<file path="src/rtl/reorder_buffer_pkg.sv">
`default_nettype none
// ----------------------------------------------------------------------------
// reorder_buffer_pkg : shared ROB sizing and common-data-bus field positions
// Revision: 1.0
// ----------------------------------------------------------------------------
package reorder_buffer_pkg;

    localparam int ROB_DEPTH = 8;
    localparam int TAG_W     = 3;
    localparam int CDB_W     = 148;
    localparam int DATA_W    = 32;
    localparam int FLAGS_W   = 4;
    localparam int DEST_W    = 4;
    localparam int COUNT_W   = 4;

    localparam int CDB_VALID_BIT  = 147;
    localparam int CDB_TAG_MSB    = 146;
    localparam int CDB_TAG_LSB    = 144;
    localparam int CDB_RESULT_MSB = 143;
    localparam int CDB_RESULT_LSB = 112;
    localparam int CDB_FLAGS_MSB  = 111;
    localparam int CDB_FLAGS_LSB  = 108;

    localparam logic [COUNT_W-1:0] ROB_FULL_COUNT = 4'd8;

    typedef logic [TAG_W-1:0] rob_tag_t;

endpackage : reorder_buffer_pkg
`default_nettype wire

</file>
<file path="src/rtl/reorder_buffer.sv">
`default_nettype none
// ----------------------------------------------------------------------------
// reorder_buffer : 8-entry circular ROB, CDB completion, in-order retirement
// Revision: 1.0
// ----------------------------------------------------------------------------
module reorder_buffer
    import reorder_buffer_pkg::*;
(
    input  logic               CLK,
    input  logic               Reset,
    input  logic               append,
    input  logic               S,
    input  logic [DEST_W-1:0]  AppendDest,
    input  logic               Flush,
    input  logic [CDB_W-1:0]   CDB,
    input  logic [TAG_W-1:0]   QueryTag,
    output logic [TAG_W-1:0]   ROBTail,
    output logic               Full,
    output logic               QueryDone,
    output logic [DATA_W-1:0]  QueryValue,
    output logic               CommitValid,
    output logic [DEST_W-1:0]  CommitDest,
    output logic [DATA_W-1:0]  CommitValue,
    output logic [FLAGS_W-1:0] CommitFlags,
    output logic               CommitS
);

    logic [ROB_DEPTH-1:0] r_busy;
    logic [ROB_DEPTH-1:0] r_done;
    logic [ROB_DEPTH-1:0] r_s;
    logic [DEST_W-1:0]    r_dest  [ROB_DEPTH];
    logic [DATA_W-1:0]    r_value [ROB_DEPTH];
    logic [FLAGS_W-1:0]   r_flags [ROB_DEPTH];
    rob_tag_t             r_head;
    rob_tag_t             r_tail;
    logic [COUNT_W-1:0]   r_count;

    logic                 w_cdb_valid;
    rob_tag_t             w_cdb_tag;
    logic [DATA_W-1:0]    w_cdb_result;
    logic [FLAGS_W-1:0]   w_cdb_flags;
    logic                 w_cdb_unused;
    logic                 w_retire;
    logic                 w_accept;
    logic                 w_cdb_hit;
    logic                 w_query_bypass;

    assign w_cdb_valid  = CDB[CDB_VALID_BIT];
    assign w_cdb_tag    = CDB[CDB_TAG_MSB:CDB_TAG_LSB];
    assign w_cdb_result = CDB[CDB_RESULT_MSB:CDB_RESULT_LSB];
    assign w_cdb_flags  = CDB[CDB_FLAGS_MSB:CDB_FLAGS_LSB];
    assign w_cdb_unused = ^CDB[CDB_FLAGS_LSB-1:0];

    // Acceptance looks at the pre-retirement count, so a full ROB never reuses a slot in the same edge.
    assign w_retire  = (r_count != '0) && r_done[r_head];
    assign w_accept  = append && (r_count != ROB_FULL_COUNT);
    // A result landing on the head entry must not be re-marked done while that slot is being freed.
    assign w_cdb_hit = w_cdb_valid && r_busy[w_cdb_tag] && !(w_retire && (w_cdb_tag == r_head));

    assign ROBTail = r_tail;
    assign Full    = (r_count == ROB_FULL_COUNT);

    assign w_query_bypass = w_cdb_valid && (w_cdb_tag == QueryTag) && r_busy[QueryTag];
    assign QueryDone      = w_query_bypass || r_done[QueryTag];
    assign QueryValue     = w_query_bypass   ? w_cdb_result :
                            r_done[QueryTag] ? r_value[QueryTag] : '0;

    always_ff @(posedge CLK) begin
        if (Reset || Flush) begin
            r_busy      <= '0;
            r_done      <= '0;
            r_head      <= '0;
            r_tail      <= '0;
            r_count     <= '0;
            CommitValid <= 1'b0;
            if (Reset) begin
                CommitDest  <= '0;
                CommitValue <= '0;
                CommitFlags <= '0;
                CommitS     <= 1'b0;
            end
        end else begin
            CommitValid <= w_retire;
            if (w_retire) begin
                CommitDest     <= r_dest[r_head];
                CommitValue    <= r_value[r_head];
                CommitFlags    <= r_flags[r_head];
                CommitS        <= r_s[r_head];
                r_busy[r_head] <= 1'b0;
                r_done[r_head] <= 1'b0;
                r_head         <= r_head + 1'b1;
            end
            if (w_cdb_hit) begin
                r_done[w_cdb_tag]  <= 1'b1;
                r_value[w_cdb_tag] <= w_cdb_result;
                r_flags[w_cdb_tag] <= w_cdb_flags;
            end
            if (w_accept) begin
                r_busy[r_tail] <= 1'b1;
                r_done[r_tail] <= 1'b0;
                r_s[r_tail]    <= S;
                r_dest[r_tail] <= AppendDest;
                r_tail         <= r_tail + 1'b1;
            end
            r_count <= r_count + {{(COUNT_W-1){1'b0}}, w_accept}
                               - {{(COUNT_W-1){1'b0}}, w_retire};
        end
    end

endmodule : reorder_buffer
`default_nettype wire

</file>
<file path="config.mk">
export PLATFORM = asap7
export DESIGN_NAME = reorder_buffer
export DESIGN_NICKNAME = d
export VERILOG_FILES = /design/src/rtl/reorder_buffer_pkg.sv /design/src/rtl/reorder_buffer.sv
export SDC_FILE = /design/constraint.sdc
export NUM_CORES = 1
export LEC_CHECK = 0
export ABC_CLOCK_PERIOD_IN_PS = 435
export BUFFER_PORTS_ARGS = -buffer_cell BUFx4_ASAP7_75t_R
export CORE_ASPECT_RATIO = 1.25
export CORE_MARGIN = 1.2
export CORE_UTILIZATION = 30
export CORNER = BC
export DETAILED_ROUTE_END_ITERATION = 7
export PLACE_DENSITY = 0.48
export SYNTH_ARGS = -nofsm -noshare
export SYNTH_HDL_FRONTEND = slang
export SYNTH_SLANG_ARGS = --single-unit
</file>
<file path="constraint.sdc">
# times in ps, capacitances in fF
create_clock -name CLK -period 435 [get_ports CLK]
set_clock_uncertainty 5 [all_clocks]
set_input_delay 108.75 -clock CLK [delete_from_list [all_inputs] [get_ports CLK]]
set_output_delay 108.75 -clock CLK [all_outputs]
set_load 2 [all_outputs]
</file>
==> run metrics, run 1 <==
initial core utilization 30.37%; largest net degree at the start of global routing 91; synthesized flop and latch total 399; async set-reset flop share out of synthesis 0%; GRT Overall Usage 9.380%; Die H 39.75 um; Critical Path Source Type input port; Peak VDD IR 4.629 mV; Hold Crit Start CommitValue[29]$_SDFFCE_PP0P_; Via Count 26740; port bufs 130; drt initial violations 587; nets@finish 2951; Power Density 10030 nW/um^2; Sw Pwr 0.0009303 W; die area 1283 sq um; Overflow after GRT 0; dominant synthesized flop cell DFFHQNx1; maximum root-to-sink buffer count 3; Final period util 98.84%; CTS sink cnt 399; Clk pwr share 34.9%; HP Class flop to flop; Required @ worst endpoint 321 ps; Netlist Area Pre-Place 334.9 sq um; largest fanout on the critical path 27; area leader, netlist DFFHQNx1; synthesized net count 3008; FP Rows 137; hold slack 30.06 ps; status finished clean; WL per Instance 3.321 um; die width 32.28 um; final setup fails 0; r2r startpoint r_head[0]$_SDFFE_PP0P_; crit path DAT 316 ps; M4 WL 948 um; hold path depth 1; TritonCTS clock tree built; vias in the first global route 23480; max-slew violation count 0; sequential fraction of the synthesis area 34.74%; measured slew at the worst slew-check pin 317.3 ps; internal power 0.002642 W; Synth area leaders DFFHQNx1, OA211x2, OA21x2; unrepaired setup endpoints after global routing false; Inserted Diodes 0; Syn Inst Count 2847; H-tree Lvls 1; fin crit period 429.9 ps; WL final 10470 um; Placer Congestion 0.5517; power after layout 0.003572 W; area delta synth->final 6.339%; share of cells above drive strength 1 33.73%; routed wl M3 5190 um; antenna-violating nets left 0; # IOs 239; synth warn 1; Synth cell types 36; Routed M2 length 4146 um; Worst Setup End Kind output pin; length in cells of the worst reg-to-reg path 9; reg-to-reg critical path endpoint r_value[1][28]$_DFFE_PP_; Synth Area per Inst 0.1176 sq um; drt pass-1 iters 4; Slew HR 0.8409%; HPWL after DPL 6260 um; Core Region 1103 sq um; Leak 249.9 nW; drt via density 8.485; top cell type's share of synthesized area 34.74%; sw frac 26.04%; fmax 2326 MHz; CP Class input port to output pin; total CTS buffers 24; Sum Neg Setup Slack 0 ps; final hold vios 0; Fill cells 5163; Seq pwr share 47.5%; Clock Pin Slew Worst Setup and Hold Paths 13 ps; first-pass GRT wire length 14790 um; hold_buf cts 0; CTS root buffer BUFx8; Worst-Skew Late Latency 76 ps; FF-to-FF setup slack 76 ps; power share of the combinational group 17.7%; Max Cap Viol 0; Residual DRC 0; Hold EP CommitValue[29]$_SDFFCE_PP0P_
## worst max path at each step
stage                start        endpoint  cells past startpoint
2_1_floorplan  QueryTag[1]  QueryValue[10]                      8
3_3_place_gp   QueryTag[1]   QueryValue[2]                     10
3_5_place_dp   QueryTag[1]   QueryValue[2]                     10
4_1_cts        QueryTag[1]   QueryValue[2]                     10
5_1_grt        QueryTag[0]  QueryValue[20]                      9
6_report       QueryTag[0]   QueryValue[1]                      9
## metrics by stage
step           instances  setup slack, ps  utilization [%]  area (sq um)
2_1_floorplan       2847            37.17                -         334.9
3_3_place_gp        3105            3.942            31.21         344.1
3_5_place_dp        3105            4.138            31.21         344.1
4_1_cts             3149            3.382            32.25         355.6
5_1_grt             3151           0.6163            32.30         356.1
6_report            3151            5.058            32.30         356.1
## sequential cells by signal, summed over array words and instances (netlist names), named ones only
signal and cells:
r_busy 8, CommitValid 1, r_value 256, CommitDest 4, CommitFlags 4, CommitS 1
r_done 8, r_head 3, r_count 4, CommitValue 32, r_flags 32, r_s 8
ROBTail 3, r_dest 32
## layout make-up
| type | instances | area [sq um] | share of cell area [%] |
|---|---|---|---|
| clock inverter | 4 | 0.9040 | 0.2538 |
| multi-input combinational | 1753 | 176.5 | 49.56 |
| clock buffer | 40 | 10.59 | 2.972 |
| sequential | 399 | 116.4 | 32.69 |
| inverter | 384 | 16.85 | 4.733 |
| tap | 343 | 10.00 | 2.809 |
| timing repair buffer | 228 | 24.86 | 6.981 |
## per-layer routing
metal | track usage (%) | share of wire, % | up-vias
M7 | 0 | 0 | -
M6 | 0 | 0 | 0
M5 | 1.224 | 1.7 | 0
M4 | 1.862 | 9.1 | 143
M3 | 19.86 | 50 | 1621
M2 | 22.33 | 40 | 15240
M1 | - | - | 9729
## cells by family (layout without fill, tap and decap cells)
| family | after synthesis | after routing | synth area share (%) |
|---|---|---|---|
| and+or+nand+nor | 980 | 980 | 27.63 |
| AOI/OAI and AO/OA | 758 | 758 | 24.31 |
| buffers and inverters | 695 | 656 | 12.59 |
| DFF | 399 | 399 | 34.74 |
| xor gates and xnor gates | 14 | 14 | 0.6705 |
| adders and majority gates | 1 | 1 | 0.06095 |
## synthesized netlist by cell type (all sizes together), types with 4 or more instances
cell and count:
NOR2 61, BUF 311, OR2 9, OR3 163, AOI221 4, OR5 5, AOI21 4, NAND2 320
AND3 47, AND2 29, OA211 302, OA21 307, NOR3 10, DFFHQN 399, XNOR2 11, AO21 112
OR4 300, AND4 34, AOI211 4, INV 384, OAI21 18
## timing repair
action                                  4_1_cts  5_1_grt
hold endpoints to repair                      0        0
gates resized for setup                       0        6
endpoints found under the setup margin        0       19
setup buffers                                 0        1
## cell usage in the layout (no fill, tap or decap), types with 3 or more instances in the layout
cell	n
BUFx4f	6
NAND2x1	320
AOI21x1	4
NOR3x2	6
OR2x2	9
OA21x2	307
OAI21x1	18
NOR2x1	61
NOR3x1	4
BUFx8	3
AND4x1	34
OA211x2	302
INVx1	381
OR5x1	5
OR3x1	163
BUFx12	6
AO21x1	112
XNOR2x2	11
DFFHQNx1	397
OR4x1	300
XOR2x2	3
AND2x2	27
AOI221x1	4
BUFx24	4
BUFx6f	31
BUFx4	129
BUFx3	61
BUFx16f	22
AOI211x1	4
AND3x1	46
## power groups by stage
stage / logic (W) / clock network (W) / registers, W
6_report: 0.000631 / 0.00125 / 0.00170
5_1_grt: 0.000658 / 0.00130 / 0.00170
4_1_cts: 0.000626 / 0.00126 / 0.00170
3_5_place_dp: 0.000623 / 0 / 0.00174
3_3_place_gp: 0.000618 / 0 / 0.00174
2_1_floorplan: 0.000536 / 0 / 0.00173
## critical path, stage by stage
cell and delay (ps):
BUFx5 16, BUFx6f 16, BUFx3 38, NAND2x1 9, OA211x2 29, OR3x1 22, AND4x1 13, AO21x1 20
BUFx4 23
Power figures use the tool's default switching activity.
==> run 2: changes to the inputs <==
PLACE_DENSITY = unset   (was 0.48)
==> run 2 against run 1 <==
The run now ends with setup timing unresolved. Hold slack worse by 0.064 ps. Clock-buffer cell count is 6 lower. Core utilization is 0.27 points lower. Maximum frequency is 1.5% lower. Flip-flop and latch count stayed put. Clock power is 9.6% lower. Non-clock buffer count is 11 lower. Design area is 0.84% lower. Critical path type unchanged. Critical endpoint is now QueryValue[12]. Largest cell class unchanged.
==> run metrics, run 2 (synthesized netlist as in run 1, its figures left out) <==
Worst-Skew Late Latency 78 ps; die width 32.28 um; port bufs 130; Critical Path Source Type input port; hold path depth 1; Post-CTS Resized 0; antenna-violating nets left 0; area delta synth->final 5.447%; measured slew at the worst slew-check pin 231.3 ps; M4 WL 987 um; final hold vios 0; Core Region 1103 sq um; WL per Instance 3.065 um; Slew HR 27.73%; Die H 39.75 um; CP Cell Sequence BUFx5, BUFx6f, OA211x2, OR3x1, AND4x1, AO21x1, BUFx4; unrepaired setup endpoints after global routing true; Largest register FFs 256; Required @ worst endpoint 321 ps; CTS root buffer BUFx8; fmax 2292 MHz; Clock Pin Slew Worst Setup and Hold Paths 14 ps; largest net degree at the start of global routing 97; largest fanout on the critical path 88; WL final 9612 um; Post-DP Area 342.7 sq um; failing checks setup timing; Crit path max-delay family buffers and inverters; HPWL after DPL 5809 um; maximum root-to-sink buffer count 3; # IOs 239; vias in the first global route 22510; share of cells above drive strength 1 33.33%; Power Density 9740 nW/um^2; die area 1283 sq um; fin crit period 436.3 ps; Peak VDD IR 4.200 mV; HP Class flop to flop; first-pass GRT wire length 13700 um; Final period util 100.3%; highest metal used M5; FP Rows 137; power after layout 0.003439 W; status finished with violations; H-tree Lvls 1; Worst Setup End Kind output pin; CP Class input port to output pin; Overflow after GRT 0; Leak 246.3 nW; CTS sink cnt 399; most frequent cells in the layout DFFHQNx1, INVx1, NAND2x1; routed wl M3 4657 um; total CTS buffers 22; most common cell after layout, fill and taps aside DFFHQNx1; length in cells of the worst reg-to-reg path 8; drt pass-1 iters 4; Via Count 26050; Biggest register r_value; drt via density 8.306; Residual DRC 0; Placer Congestion 0.5510; final setup fails 1; slowest stage delay, CP 49 ps; Routed M2 length 3789 um; drt initial violations 636; Inserted Diodes 0; max-slew violation count 0; GRT Overall Usage 8.630%; nets@finish 2938; TritonCTS clock tree built; WP depth 7; initial core utilization 30.37%; CP bufs+invs 3; Non-Filler Cell Area, Final 353.1 sq um; slowest CP cell OA211x2; Setup WS post-layout -1.332 ps; crit path DAT 323 ps; Max Cap Viol 0; hold_buf cts 0; postcts setup bufs 0
-- run 2: area by class of cell --
class                      instances  area (sq um)
inverter                         384         16.83
clock buffer                      34         8.923
clock inverter                     6         1.268
sequential                       399         116.4
multi-input combinational       1753         176.5
tap                              343         10.00
timing repair buffer             217         23.20
fill                            5338         749.5
-- run 2: worst paths after layout --
kind / slack [ps] / start / end
setup / recovery: -1 / QueryTag[0] / QueryValue[12]
hold / removal: 30 / CommitFlags[2]$_SDFFCE_PP0P_ / CommitFlags[2]$_SDFFCE_PP0P_
setup reg to reg: 85 / r_head[0]$_SDFFE_PP0P_ / r_value[0][12]$_DFFE_PP_
hold reg to reg: 30 / CommitFlags[2]$_SDFFCE_PP0P_ / CommitFlags[2]$_SDFFCE_PP0P_
-- run 2: report_power, final --
group	total, W	internal [W]	switching [W]
logic	0.000619	0.000344	0.000275
registers	0.00169	0.00160	0.0000916
clock network	0.00113	0.000587	0.000540
total	0.00344	0.00253	0.000908
-- run 2: routing by layer --
metal | vias up | track usage (%)
M3 | 1521 | 17.76
M4 | 121 | 2.020
M6 | 0 | 0
M7 | - | 0
M5 | 0 | 1.279
M2 | 14710 | 20.74
M1 | 9701 | -
-- run 2: metrics by stage --
step / util (%) / cells / setup slack (ps) / setup TNS [ps] / hold slack, ps
after global routing: 32.03 / 3136 / -0.3889 / -0.3889 / 30.92
after global placement: 31.08 / 3096 / 5.770 / 0 / 29.99
after detailed placement: 31.08 / 3096 / 5.547 / 0 / 30.05
after floorplan: - / 2847 / 37.17 / 0 / 29.02
after CTS: 32.01 / 3136 / 5.559 / 0 / 30.38
final: 32.03 / 3136 / -1.332 / -1.332 / 30.00
==> run 3: changes to the inputs <==
MAX_ROUTING_LAYER = M5   (was unset)
==> run 3 against run 2 <==
Highest routed layer unchanged. First-iteration DRC count fell by 4.6%. Critical path type unchanged. Flip-flop and latch count unchanged. The run now ends clean. Design area rose by 0.32%.
==> run metrics, run 3 (synthesized netlist as in run 1, its figures left out) <==
total CTS buffers 22; fmax 2340 MHz; maximum root-to-sink buffer count 3; Fill cells 5337; initial core utilization 30.37%; Peak VDD IR 3.611 mV; Largest register FFs 256; drt initial violations 607; length in cells of the worst reg-to-reg path 7; hold slack 30.07 ps; vias in the first global route 22170; FP Rows 137; Slew HR 33.66%; Die H 39.75 um; Setup WS pre-CTS -5.393 ps; # IOs 239; Sum Neg Setup Slack 0 ps; Final period util 98.26%; placed cells 3104; CTS root buffer BUFx8; TritonCTS clock tree built; final setup fails 0; die area 1283 sq um; area delta synth->final 5.782%; Critical Path Source Type input port; crit path DAT 314 ps; fin crit period 427.4 ps; largest net degree at the start of global routing 101; postcts setup bufs 0; final hold vios 0; unrepaired setup endpoints after global routing false; Leak 249.0 nW; Placer Congestion 0.6157; HP Class flop to flop; status finished clean; hold_buf cts 0; drt via density 8.204; Via Count 25790; Required @ worst endpoint 321 ps; power after layout 0.003457 W; port bufs 130; Residual DRC 0; Inserted Diodes 0; most frequent cells in the layout DFFHQNx1, INVx1, NAND2x1; share of cells above drive strength 1 33.56%; max-slew violation count 0; drt pass-1 iters 4; Worst-Skew Late Latency 75 ps; CP Class input port to output pin; measured slew at the worst slew-check pin 212.3 ps; GRT Overall Usage 11.22%; largest fanout on the critical path 21; Clock Pin Slew Worst Setup and Hold Paths 14 ps; Non-Filler Instances 3144; first-pass GRT wire length 13710 um; H-tree Lvls 1; CTS sink cnt 399; Worst Setup End Kind output pin; Power Density 9758 nW/um^2; nets@finish 2946; Max Cap Viol 0; hold path depth 1; WL per Instance 3.058 um; Setup WS post-layout 7.573 ps; Biggest register r_value; Overflow after GRT 0; antenna-violating nets left 0; die width 32.28 um; HPWL after DPL 5875 um; WL final 9615 um; Core Region 1103 sq um; most common cell after layout, fill and taps aside DFFHQNx1
run 3: changes by cell type in the layout (fill, tap and decap cells not counted), sizes merged:
cell     before  now
CKINVDC       3    0
BUF         251  263
INV         387  386
run 3: worst paths after layout:
| check | startpoint | end | slack (ps) |
|---|---|---|---|
| setup / recovery | QueryTag[1] | QueryValue[28] | 8 |
| hold / removal | CommitFlags[2]$_SDFFCE_PP0P_ | CommitFlags[2]$_SDFFCE_PP0P_ | 30 |
| setup reg to reg | r_head[1]$_SDFFE_PP0P_ | r_value[2][10]$_DFFE_PP_ | 96 |
| hold reg to reg | CommitFlags[2]$_SDFFCE_PP0P_ | CommitFlags[2]$_SDFFCE_PP0P_ | 30 |
run 3: final cells by class:
type,count,area (sq um),area share [%]
multi-input combinational,1753,176.5,49.82
sequential,399,116.4,32.86
timing repair buffer,225,24.64,6.956
inverter,384,16.85,4.758
tap,343,10.00,2.824
clock buffer,38,9.652,2.725
clock inverter,2,0.1895,0.05351
run 3: stage by stage:
step	area, sq um	util [%]
5_1_grt	354.2	32.13
4_1_cts	354.1	32.11
2_1_floorplan	334.9	-
3_3_place_gp	344.2	31.22
6_report	354.2	32.13
3_5_place_dp	344.2	31.22
run 3: what timing repair did:
item                                    in CTS  in global routing
endpoints found under the setup margin       8                  9
resized for setup                            1                  3
cloned                                       0                  0
run 3: report_power, final:
part	internal [W]	switching, W
Clock	0.000622	0.000519
Sequential	0.00160	0.0000915
Combinational	0.000346	0.000277
run 3: critical path, stage by stage:
cell and delay [ps]:
BUFx4f 20, INVx3 15, BUFx6f 19, BUFx12f 22, OA211x2 31, OR3x1 22
AND4x1 15, AO21x1 16, BUFx4 19
run 3: metal layers:
metal	routed length, um	vias to the layer above	part of all wire (%)	GRT usage (%)
M2	3904	14500	41	21.13
M4	901	113	9.4	1.883
M3	4660	1462	48	17.55
M5	149	0	1.5	1.224
M7	0	-	0	-
M6	0	0	0	-
M1	-	9716	-	-
